## src/rtl/alu_issue.sv

```systemverilog
// Decode/issue stage for RV32I OP, OP-IMM, LUI and AUIPC. Operands are decoded and
// handed to the ALU through a registered two-entry (main + skid) buffer.
//   state | meaning
//   EMPTY | no entry held, o_valid low
//   ONE   | main entry presented to the ALU
//   FULL  | main presented, skid holds the next entry, o_ready low
module alu_issue #(
    parameter int DATA_WIDTH = 32,
    parameter int OP_WIDTH   = 6
) (
    input  logic                  i_clk,
    input  logic                  i_rst_n,
    input  logic                  i_flush,
    input  logic                  i_valid,
    output logic                  o_ready,
    input  logic [31:0]           i_instr,
    input  logic [DATA_WIDTH-1:0] i_pc,
    input  logic [DATA_WIDTH-1:0] i_rs1_data,
    input  logic [DATA_WIDTH-1:0] i_rs2_data,
    output logic                  o_valid,
    input  logic                  i_ready,
    output logic [OP_WIDTH-1:0]   o_alu_op,
    output logic [DATA_WIDTH-1:0] o_a,
    output logic [DATA_WIDTH-1:0] o_b,
    output logic [4:0]            o_rd,
    output logic                  o_illegal
);
    localparam logic [OP_WIDTH-1:0] OP_ALU_NOP = 6'd0;
    localparam logic [OP_WIDTH-1:0] OP_ALU_ADD = 6'd1;
    localparam logic [OP_WIDTH-1:0] OP_ALU_SUB = 6'd2;
    localparam logic [OP_WIDTH-1:0] OP_ALU_AND = 6'd3;
    localparam logic [OP_WIDTH-1:0] OP_ALU_OR  = 6'd4;
    localparam logic [OP_WIDTH-1:0] OP_ALU_XOR = 6'd5;
    localparam logic [OP_WIDTH-1:0] OP_ALU_SLT = 6'd6;
    localparam logic [OP_WIDTH-1:0] OP_ALU_SLL = 6'd7;
    localparam logic [OP_WIDTH-1:0] OP_ALU_SRL = 6'd8;
    localparam logic [OP_WIDTH-1:0] OP_ALU_SRA = 6'd9;

    localparam logic [6:0] OPC_OP    = 7'b0110011;
    localparam logic [6:0] OPC_OPIMM = 7'b0010011;
    localparam logic [6:0] OPC_LUI   = 7'b0110111;
    localparam logic [6:0] OPC_AUIPC = 7'b0010111;

    typedef struct packed {
        logic                  illegal;
        logic [OP_WIDTH-1:0]   op;
        logic [DATA_WIDTH-1:0] a;
        logic [DATA_WIDTH-1:0] b;
        logic [4:0]            rd;
    } entry_t;

    localparam entry_t ENTRY_RESET = '{illegal: 1'b0, op: OP_ALU_NOP, a: '0, b: '0, rd: '0};

    typedef enum logic [1:0] {EMPTY = 2'd0, ONE = 2'd1, FULL = 2'd2} state_t;

    state_t state_q, state_d;
    entry_t main_q, main_d, skid_q, skid_d, dec;
    logic   ready_q, ready_d;
    logic   accept, drain;

    logic [6:0]            opcode;
    logic [2:0]            f3;
    logic [6:0]            f7;
    logic                  legal;
    logic [OP_WIDTH-1:0]   dec_op;
    logic [DATA_WIDTH-1:0] dec_a, dec_b, imm_i, imm_u, shamt_i, shamt_r;
    logic                  unused_rs1_idx;

    assign opcode  = i_instr[6:0];
    assign f3      = i_instr[14:12];
    assign f7      = i_instr[31:25];
    assign imm_i   = {{(DATA_WIDTH-12){i_instr[31]}}, i_instr[31:20]};
    assign imm_u   = {i_instr[31:12], {(DATA_WIDTH-20){1'b0}}};
    assign shamt_i = {{(DATA_WIDTH-5){1'b0}}, i_instr[24:20]};
    assign shamt_r = {{(DATA_WIDTH-5){1'b0}}, i_rs2_data[4:0]};
    // Register indices were already consumed by the register-file read.
    assign unused_rs1_idx = ^i_instr[19:15];

    always_comb begin
        legal  = 1'b0;
        dec_op = OP_ALU_NOP;
        dec_a  = i_rs1_data;
        dec_b  = i_rs2_data;
        unique case (opcode)
            OPC_OP: begin
                unique case (f3)
                    3'b000: begin
                        legal  = (f7 == 7'h00) || (f7 == 7'h20);
                        dec_op = f7[5] ? OP_ALU_SUB : OP_ALU_ADD;
                    end
                    3'b111: begin legal = (f7 == 7'h00); dec_op = OP_ALU_AND; end
                    3'b110: begin legal = (f7 == 7'h00); dec_op = OP_ALU_OR;  end
                    3'b100: begin legal = (f7 == 7'h00); dec_op = OP_ALU_XOR; end
                    3'b010: begin legal = (f7 == 7'h00); dec_op = OP_ALU_SLT; end
                    3'b001: begin
                        legal  = (f7 == 7'h00);
                        dec_op = OP_ALU_SLL;
                        dec_b  = shamt_r;
                    end
                    3'b101: begin
                        legal  = (f7 == 7'h00) || (f7 == 7'h20);
                        dec_op = f7[5] ? OP_ALU_SRA : OP_ALU_SRL;
                        dec_b  = shamt_r;
                    end
                    default: legal = 1'b0;
                endcase
            end
            OPC_OPIMM: begin
                dec_b = imm_i;
                unique case (f3)
                    3'b000: begin legal = 1'b1; dec_op = OP_ALU_ADD; end
                    3'b111: begin legal = 1'b1; dec_op = OP_ALU_AND; end
                    3'b110: begin legal = 1'b1; dec_op = OP_ALU_OR;  end
                    3'b100: begin legal = 1'b1; dec_op = OP_ALU_XOR; end
                    3'b010: begin legal = 1'b1; dec_op = OP_ALU_SLT; end
                    3'b001: begin
                        legal  = (f7 == 7'h00);
                        dec_op = OP_ALU_SLL;
                        dec_b  = shamt_i;
                    end
                    3'b101: begin
                        legal  = (f7 == 7'h00) || (f7 == 7'h20);
                        dec_op = i_instr[30] ? OP_ALU_SRA : OP_ALU_SRL;
                        dec_b  = shamt_i;
                    end
                    default: legal = 1'b0;
                endcase
            end
            OPC_LUI: begin
                legal  = 1'b1;
                dec_op = OP_ALU_ADD;
                dec_a  = '0;
                dec_b  = imm_u;
            end
            OPC_AUIPC: begin
                legal  = 1'b1;
                dec_op = OP_ALU_ADD;
                dec_a  = i_pc;
                dec_b  = imm_u;
            end
            default: legal = 1'b0;
        endcase

        // Illegal forms still issue, scrubbed, so the exception is raised downstream.
        if (legal) begin
            dec = '{illegal: 1'b0, op: dec_op, a: dec_a, b: dec_b, rd: i_instr[11:7]};
        end else begin
            dec = '{illegal: 1'b1, op: OP_ALU_NOP, a: '0, b: '0, rd: '0};
        end
    end

    assign accept = i_valid && ready_q;
    assign drain  = (state_q != EMPTY) && i_ready;

    always_ff @(posedge i_clk or negedge i_rst_n) begin
        if (!i_rst_n) begin
            state_q <= EMPTY;
            ready_q <= 1'b1;
            main_q  <= ENTRY_RESET;
            skid_q  <= ENTRY_RESET;
        end else begin
            state_q <= state_d;
            ready_q <= ready_d;
            main_q  <= main_d;
            skid_q  <= skid_d;
        end
    end

    always_comb begin
        state_d = state_q;
        main_d  = main_q;
        skid_d  = skid_q;
        unique case (state_q)
            EMPTY: begin
                if (accept) begin
                    state_d = ONE;
                    main_d  = dec;
                end
            end
            ONE: begin
                if (accept && !drain) begin
                    state_d = FULL;
                    skid_d  = dec;
                end else if (accept && drain) begin
                    main_d = dec;
                end else if (drain) begin
                    state_d = EMPTY;
                end
            end
            FULL: begin
                if (drain) begin
                    state_d = ONE;
                    main_d  = skid_q;
                end
            end
            default: state_d = EMPTY;
        endcase
        if (i_flush) begin
            state_d = EMPTY;
        end
        ready_d = (state_d != FULL);
    end

    always_comb begin
        o_valid   = (state_q != EMPTY);
        o_ready   = ready_q;
        o_alu_op  = main_q.op;
        o_a       = main_q.a;
        o_b       = main_q.b;
        o_rd      = main_q.rd;
        o_illegal = main_q.illegal;
    end
endmodule

```

## config.mk

```make
export PLATFORM = ihp-sg13g2
export DESIGN_NAME = alu_issue
export DESIGN_NICKNAME = d
export VERILOG_FILES = /design/src/rtl/alu_issue.sv
export SDC_FILE = /design/constraint.sdc
export NUM_CORES = 1
export LEC_CHECK = 0
export BUFFER_PORTS_ARGS = -buffer_cell sg13g2_buf_1
export CAP_MARGIN = 15
export CORE_AREA = 24 24 199 202
export CTS_CLUSTER_SIZE = 8
export DETAILED_ROUTE_END_ITERATION = 8
export DIE_AREA = 0 0 223 226
export GPL_ROUTABILITY_DRIVEN = 0
export PLACE_DENSITY = 0.68
export SLEW_MARGIN = 20
export SYNTH_ARGS = -nofsm -noshare
export SYNTH_HDL_FRONTEND = slang
export SYNTH_SLANG_ARGS = --single-unit
```

## constraint.sdc

```tcl
create_clock -name i_clk -period 1.85 [get_ports i_clk]
set_input_delay 0 -clock i_clk [delete_from_list [all_inputs] [get_ports i_clk]]
set_output_delay 0 -clock i_clk [all_outputs]
set_load 0.1 [all_outputs]
```

==> out/results.ini, run 1 <==
[critical_path]
cp-startpoint = state_q[1]
reg2reg_from = state_q[1]
critPathKind = register to register
worstSetupEndpointType = register
crit_required_ns = 2.09
start_kind = register
crit_arrival_ns = 1.86
cp_max_fo = 8

[clocking]
worst_skew_pair.late_latency_ns = 0.37
holdBufCountCts = 132
cts_setup_buffers = 0
cts_root_buffer_type = sg13g2_buf_8
max-clock-path-buffers = 3
path_clk_slew_ns = 0.03
htreeDepth = 5
numClockSinks = 151
cts_made_buffers = 49
cts_resized = 0
cts_tree = built

[finish]
fin_area_mm2 = 0.0194
sequential_cell_area_mm2 = 0.00740
num-fill-cells = 1467
multi_input_comb_area_mm2 = 0.00545
area.growth.synth_to_final_pct = 39.6
stdcell_count = 1296
antennaDiodeCount = 0
nNetsFinal = 1422
drive_above_1_share = 0.0525
finalCoreUtilization = 0.639

[placement]
port_buffers = 208
detailedPlacementHpwl_mm = 27.4
placed_cell_area_mm2 = 0.0157
numPlacedInstances = 1106

[sta]
final_max_slew_viol_count = 0
fin_worst_hold_slack_ns = 0.0171
worstMarginPinSlew_ns = 0.489
slew_headroom = 0.805
setup_tns_ns = 0
final_period_util = 0.876
worst_clock_skew_ns = 0.00564
hold_viol = 0
rsz_0062_raised_after_global_routing = no
timing.fmax_mhz = 617
timing.final.crit_period_ns = 1.62
fanout_violations = 1
setup_viol = 0

[run]
max_capacitance_violation_count = 0

[pwr]
power_frac_clock = 0.378
pwr_density_cell_mw_per_mm2 = 505
power.share.combinational = 0.141
p_switching_uw = 2140
switching_share = 0.219
internal-power_uw = 7660
power.sequential.fraction = 0.481
power.leakage_uw = 0.845
power.ir.vdd_worst_mv = 4.26

[global_route]
grt_pass1_wl_mm = 55.7
most_utilized_layer_in_the_global_route_result = Metal2
globalRoutemetal2Util = 0.227
groute.usage.overall = 0.0962
metal3_usage = 0.163
grt_pass1_vias = 7970
antenna_violations_before_repair = 0
grt_start_max_net_pins = 17
globalRoutemetal4Util = 0.000950
globalRouteOverflowTotal = 0

[synth]
synth-seq-area-share = 0.532
avgSynthCellArea_um2 = 16.5
synth_cells = 840
yosys.cell_types.count = 34
yosys_warnings = 1
yosys_register_bits = 151
netlist_area_mm2 = 0.0139

[floorplanning]
core.rowCount = 46
die-width_um = 223
floorplan.die_area_mm2 = 0.0504
fp.dieH_um = 226
floorplan.initialDensity = 0.458
floorplan.tapcells = 0
placeableCoreArea_mm2 = 0.0304
floorplan.io_pins = 211

[drt]
routedWlPerCell_um = 28.5
drtIter0Drc = 366
first_pass_iters = 4
drt-metal2-wl_mm = 18.4
drc = 0
wirelength_mm = 36.9
wl_metal4_um = 875
detailroute.wirelength.metal3_mm = 17.6
detail-route-antenna-nets = 0
route.vias.total = 7704
drt-vias-per-instance = 5.94

[hold_path]
timing.hold.worst.start = i_instr[25]
min_path_type = primary input to register

[run_status]
outcome = finished with violations
violations = fanout limit

## synth_stat cells
| cell type | count | area, um^2 |
|---|---|---|
| sg13g2_a21o_1 | 29 | 368 |
| sg13g2_a21oi_1 | 59 | 535 |
| sg13g2_a21oi_2 | 1 | 14.5 |
| sg13g2_a221oi_1 | 22 | 319 |
| sg13g2_a22oi_1 | 36 | 391 |
| sg13g2_and2_1 | 4 | 36.3 |
| sg13g2_and4_2 | 1 | 16.3 |
| sg13g2_buf_1 | 44 | 319 |
| sg13g2_buf_16 | 1 | 45.4 |
| sg13g2_buf_2 | 22 | 200 |
| sg13g2_buf_4 | 8 | 116 |
| sg13g2_buf_8 | 2 | 47.2 |
| sg13g2_dfrbpq_1 | 151 | 7400 |
| sg13g2_inv_1 | 58 | 316 |
| sg13g2_mux2_1 | 33 | 599 |
| sg13g2_nand2_1 | 107 | 777 |
| sg13g2_nand2_2 | 2 | 21.8 |
| sg13g2_nand2b_1 | 11 | 99.8 |
| sg13g2_nand2b_2 | 1 | 14.5 |
| sg13g2_nand3_1 | 3 | 27.2 |
| sg13g2_nand3b_1 | 1 | 12.7 |
| sg13g2_nand4_1 | 1 | 10.9 |
| sg13g2_nor2_1 | 21 | 152 |
| sg13g2_nor2_2 | 1 | 10.9 |
| sg13g2_nor2b_1 | 9 | 81.6 |
| sg13g2_nor3_1 | 44 | 399 |
| sg13g2_nor3_2 | 1 | 16.3 |
| sg13g2_nor4_2 | 2 | 43.5 |
| sg13g2_o21ai_1 | 145 | 1320 |
| sg13g2_or2_1 | 15 | 136 |
| sg13g2_or3_1 | 2 | 25.4 |
| sg13g2_or4_1 | 1 | 14.5 |
| sg13g2_tielo | 1 | 7.26 |
| sg13g2_xnor2_1 | 1 | 14.5 |
## placed cells by master (no fill, tap or decap), drive strengths merged
cell type,instances
a21o,29
a21oi,60
a221oi,22
a22oi,36
and2,4
and4,1
buf,391
dfrbpq,151
dlygate4sd3,132
inv,67
mux2,33
nand2,109
nand2b,12
nand3,3
nand3b,1
nand4,1
nor2,22
nor2b,9
nor3,45
nor4,2
o21ai,145
or2,15
or3,2
or4,1
tielo,2
xnor2,1
## sequential cells by signal (all words and copies together) (netlist names)
| signal | flops |
|---|---|
| o_a | 32 |
| o_alu_op | 4 |
| o_b | 32 |
| o_illegal | 1 |
| o_rd | 5 |
| o_ready | 1 |
| skid_q | 74 |
| state_q | 2 |
## worst max-delay path, stage by stage (launching register included)
cell and delay (ns):
sg13g2_dfrbpq_1 0.22, sg13g2_nor2b_1 0.32, sg13g2_buf_1 0.20, sg13g2_buf_1 0.20, sg13g2_a21oi_1 0.07, sg13g2_nor3_1 0.08, sg13g2_dlygate4sd3_1 0.40
## per-layer routing
| metal | vias up | part of all wire |
|---|---|---|
| Metal4 | 0 | 0.024 |
| Metal1 | 3942 | - |
| Metal3 | 176 | 0.48 |
| Metal2 | 3586 | 0.50 |
| Metal5 | - | 0 |
## layout make-up
type / instances / area share
Clock buffer: 49 / 0.0775
Multi-Input combinational cell: 553 / 0.281
Tie cell: 2 / 0.000748
Sequential cell: 151 / 0.381
Clock inverter: 9 / 0.00252
Inverter: 58 / 0.0163
Timing Repair Buffer: 474 / 0.241
## path summary, 6_finish.rpt
| check | end | slack [ns] | cells past startpoint |
|---|---|---|---|
| worst max-delay path | o_ready | 0.23 | 6 |
| worst min-delay path | o_b[5] | 0.02 | 4 |
| worst max register to register | o_ready | 0.23 | 6 |
| worst min register to register | skid_q[27] | 0.28 | 2 |
| max in group asynchronous | o_rd[2] | 0.98 | 5 |
| min in group asynchronous | o_b[19] | 0.32 | 2 |
## cells by family (layout without fill, tap and decap cells)
kind of cell / count (synthesis) / after routing / synth area share
buffers and inverters: 135 / 590 / 0.0751
and+or+nand+nor: 227 / 227 / 0.136
DFF: 151 / 151 / 0.532
AOI/OAI and AO/OA: 292 / 292 / 0.212
xor gates and xnor gates: 1 / 1 / 0.00104
other: 1 / 2 / 0.000522
muxes: 33 / 33 / 0.0431
## through the flow
stage / power [uW] / setup slack, ns
after floorplan: 5600 / 0.317
after global placement: 5940 / 0.345
after detailed placement: 5950 / 0.343
after CTS: 9820 / 0.266
after global routing: 10100 / 0.0631
final: 9800 / 0.230
## power by group through the flow
stage	logic [uW]	registers, uW	clock network (uW)
finish	1390	4710	3700
global route	1470	4720	3890
CTS	1380	4710	3730
detailed placement	1200	4750	0
global placement	1200	4740	0
floorplan	342	5260	0
Power figures use the tool's default switching activity.
==> run 2: changes to the inputs <==
--- a/config.mk
+++ b/config.mk
@@ -9,8 +9,10 @@
 export CAP_MARGIN = 15
-export CORE_AREA = 24 24 199 202
+export CELL_PAD_IN_SITES_DETAIL_PLACEMENT = 1
+export CELL_PAD_IN_SITES_GLOBAL_PLACEMENT = 2
+export CORE_AREA = 24 24 217 220
 export CTS_CLUSTER_SIZE = 8
 export DETAILED_ROUTE_END_ITERATION = 8
-export DIE_AREA = 0 0 223 226
+export DIE_AREA = 0 0 241 244
 export GPL_ROUTABILITY_DRIVEN = 0
-export PLACE_DENSITY = 0.68
+export PLACE_DENSITY = 0.84
 export SLEW_MARGIN = 20
--- a/constraint.sdc
+++ b/constraint.sdc
@@ -3,2 +3,2 @@
 set_output_delay 0 -clock i_clk [all_outputs]
-set_load 0.1 [all_outputs]
+set_load 0.05 [all_outputs]
==> run 2 against run 1 <==
  * The run still ends with fanout limit unresolved
  * Count of clock-buffer cells in the layout did not move
  * Clock power up 1%
  * First-iteration DRC count is 12% lower
  * Register-to-register slack is essentially flat
  * Core utilization down 12 points
  * Wire length is 13% higher
  * Highest routed layer unchanged
==> out/results.ini, run 2 (synthesis gave the netlist of run 1 again) <==
[finish]
drive_above_1_share = 0.0601
largest_register_ff_count = 74
area.growth.synth_to_final_pct = 38.3
final_cell_mix = sg13g2_buf_1 (317), sg13g2_dfrbpq_1 (151), sg13g2_o21ai_1 (145), sg13g2_dlygate4sd3_1 (123), sg13g2_nand2_1 (107)
num-fill-cells = 2510
layout.cells.most_common = sg13g2_buf_1
nNetsFinal = 1407
antennaDiodeCount = 0
fin_area_mm2 = 0.0192
registers.top_by_ff_count = skid_q

[drt]
wl_metal4_um = 733
route.vias.total = 7700
routedWlPerCell_um = 32.4
drc = 0
first_pass_iters = 4
detail-route-antenna-nets = 0
drtIter0Drc = 322
drt-metal2-wl_mm = 22.6
drt-vias-per-instance = 6.01
detailroute.wirelength.metal3_mm = 18.2
wirelength_mm = 41.5

[critical_path]
timing.critical_path.mode_cell = sg13g2_buf_2
cpMaxStageDelayCell = sg13g2_nor3_1
crit_arrival_ns = 1.85
worstPathCellList = or2_1 > nor2_1 > nor3_1 > buf_2 > buf_2 > buf_1 > a21oi_1 > a22oi_1
crit_required_ns = 2.09
cp_slowest_stage_delay_ns = 0.31
start_kind = register
worstSetupEndpointType = register
cp_max_fo = 8
critPathKind = register to register

[global_route]
grt_start_max_net_pins = 17
globalRouteOverflowTotal = 0
grt_pass1_vias = 8408
groute.usage.overall = 0.0938
antenna_violations_before_repair = 0
grt_pass1_wl_mm = 62.5

[floorplanning]
floorplan.initialDensity = 0.374
core.rowCount = 51
fp.dieH_um = 244
floorplan.tapcells = 0
floorplan.die_area_mm2 = 0.0588
die-width_um = 241
floorplan.io_pins = 211
placeableCoreArea_mm2 = 0.0372

[run_status]
outcome = finished with violations
violations = fanout limit

[clocking]
cts_setup_buffers = 0
cts_root_buffer_type = sg13g2_buf_8
path_clk_slew_ns = 0.03
numClockSinks = 151
holdBufCountCts = 123
htreeDepth = 5
worst_skew_pair.late_latency_ns = 0.37
cts_made_buffers = 49
max-clock-path-buffers = 3
cts_tree = built
cts_resized = 0

[hold_path]
min_path_type = primary input to register

[sta]
final_period_util = 0.872
worst_clock_skew_ns = 0.00757
hold_viol = 0
final_max_slew_viol_count = 0
timing.fmax_mhz = 620
worstMarginPinSlew_ns = 0.416
timing.final.crit_period_ns = 1.61
fanout_violations = 1
setup_viol = 0
slew_headroom = 0.834
rsz_0062_raised_after_global_routing = no
setup_tns_ns = 0

[placement]
detailedPlacementHpwl_mm = 31.1
placed_cell_area_mm2 = 0.0157
port_buffers = 208

[pwr]
power.ir.vdd_worst_mv = 7.44
power.leakage_uw = 1.14
pwr_density_cell_mw_per_mm2 = 498

[run]
max_capacitance_violation_count = 0

==> run 2: cell types whose count changed in the layout (fill, tap and decap cells not counted), sizes merged <==
| cell | previous run | this run |
|---|---|---|
| dlygate4sd3 | 132 | 123 |
| buf | 391 | 385 |
==> run 2: power breakdown <==
group | internal (uW) | total [uW] | switching, uW
Clock | 2580 | 3740 | 1160
Sequential | 4650 | 4720 | 68.1
Combinational | 417 | 1110 | 690
==> run 2: path summary, 6_finish.rpt <==
check	start	endpoint	slack (ns)	cells past startpoint
max	state_q[0]	o_b[3]	0.24	8
min reg2reg	skid_q[55]	skid_q[55]	0.28	2
max reg2reg	state_q[0]	o_b[3]	0.24	8
min in group asynchronous	i_rst_n	o_b[13]	0.12	2
min	i_rs2_data[3]	skid_q[8]	0.01	4
max in group asynchronous	i_rst_n	o_rd[4]	1.22	4
==> run 2: final cells by class <==
| type | count | area [um^2] | area share |
|---|---|---|---|
| repair buffers | 459 | 4490 | 0.234 |
| inverters | 58 | 316 | 0.0164 |
| clock buffers | 49 | 1500 | 0.0782 |
| multi-input cells | 553 | 5450 | 0.284 |
| flip-flops and latches | 151 | 7400 | 0.385 |
| tie cells | 2 | 14.5 | 0.000755 |
| clock inverters | 9 | 49.0 | 0.00255 |
==> run 2: through the flow <==
step | worst slack [ns] | hold WS, ns | utilization | cells | power, uW
final | 0.236 | 0.0119 | 0.517 | 1281 | 9570
after global routing | 0.137 | 0.0233 | 0.517 | 1281 | 9850
after CTS | 0.293 | 0.000386 | 0.517 | 1281 | 9580
after detailed placement | 0.273 | 0.181 | 0.421 | 1100 | 5700
after global placement | 0.305 | 0.176 | 0.421 | 1100 | 5680
after floorplan | 0.470 | 0.0527 | - | 841 | 5320
==> run 2: routing by layer <==
metal   vias up  global-route usage  share of wire
Metal1     3909                   -              -
Metal2     3674               0.239           0.54
Metal3      117               0.146           0.44
Metal4        0            0.000900          0.018
Metal5        -                   0              0
==> run 2: worst max-delay path: cells and delay by family, from the launching register on <==
kind | cells | cell delay [ns]
and+or+nand+nor | 3 | 0.53
DFF | 1 | 0.22
AOI/OAI and AO/OA | 2 | 0.19
buffers and inverters | 3 | 0.54
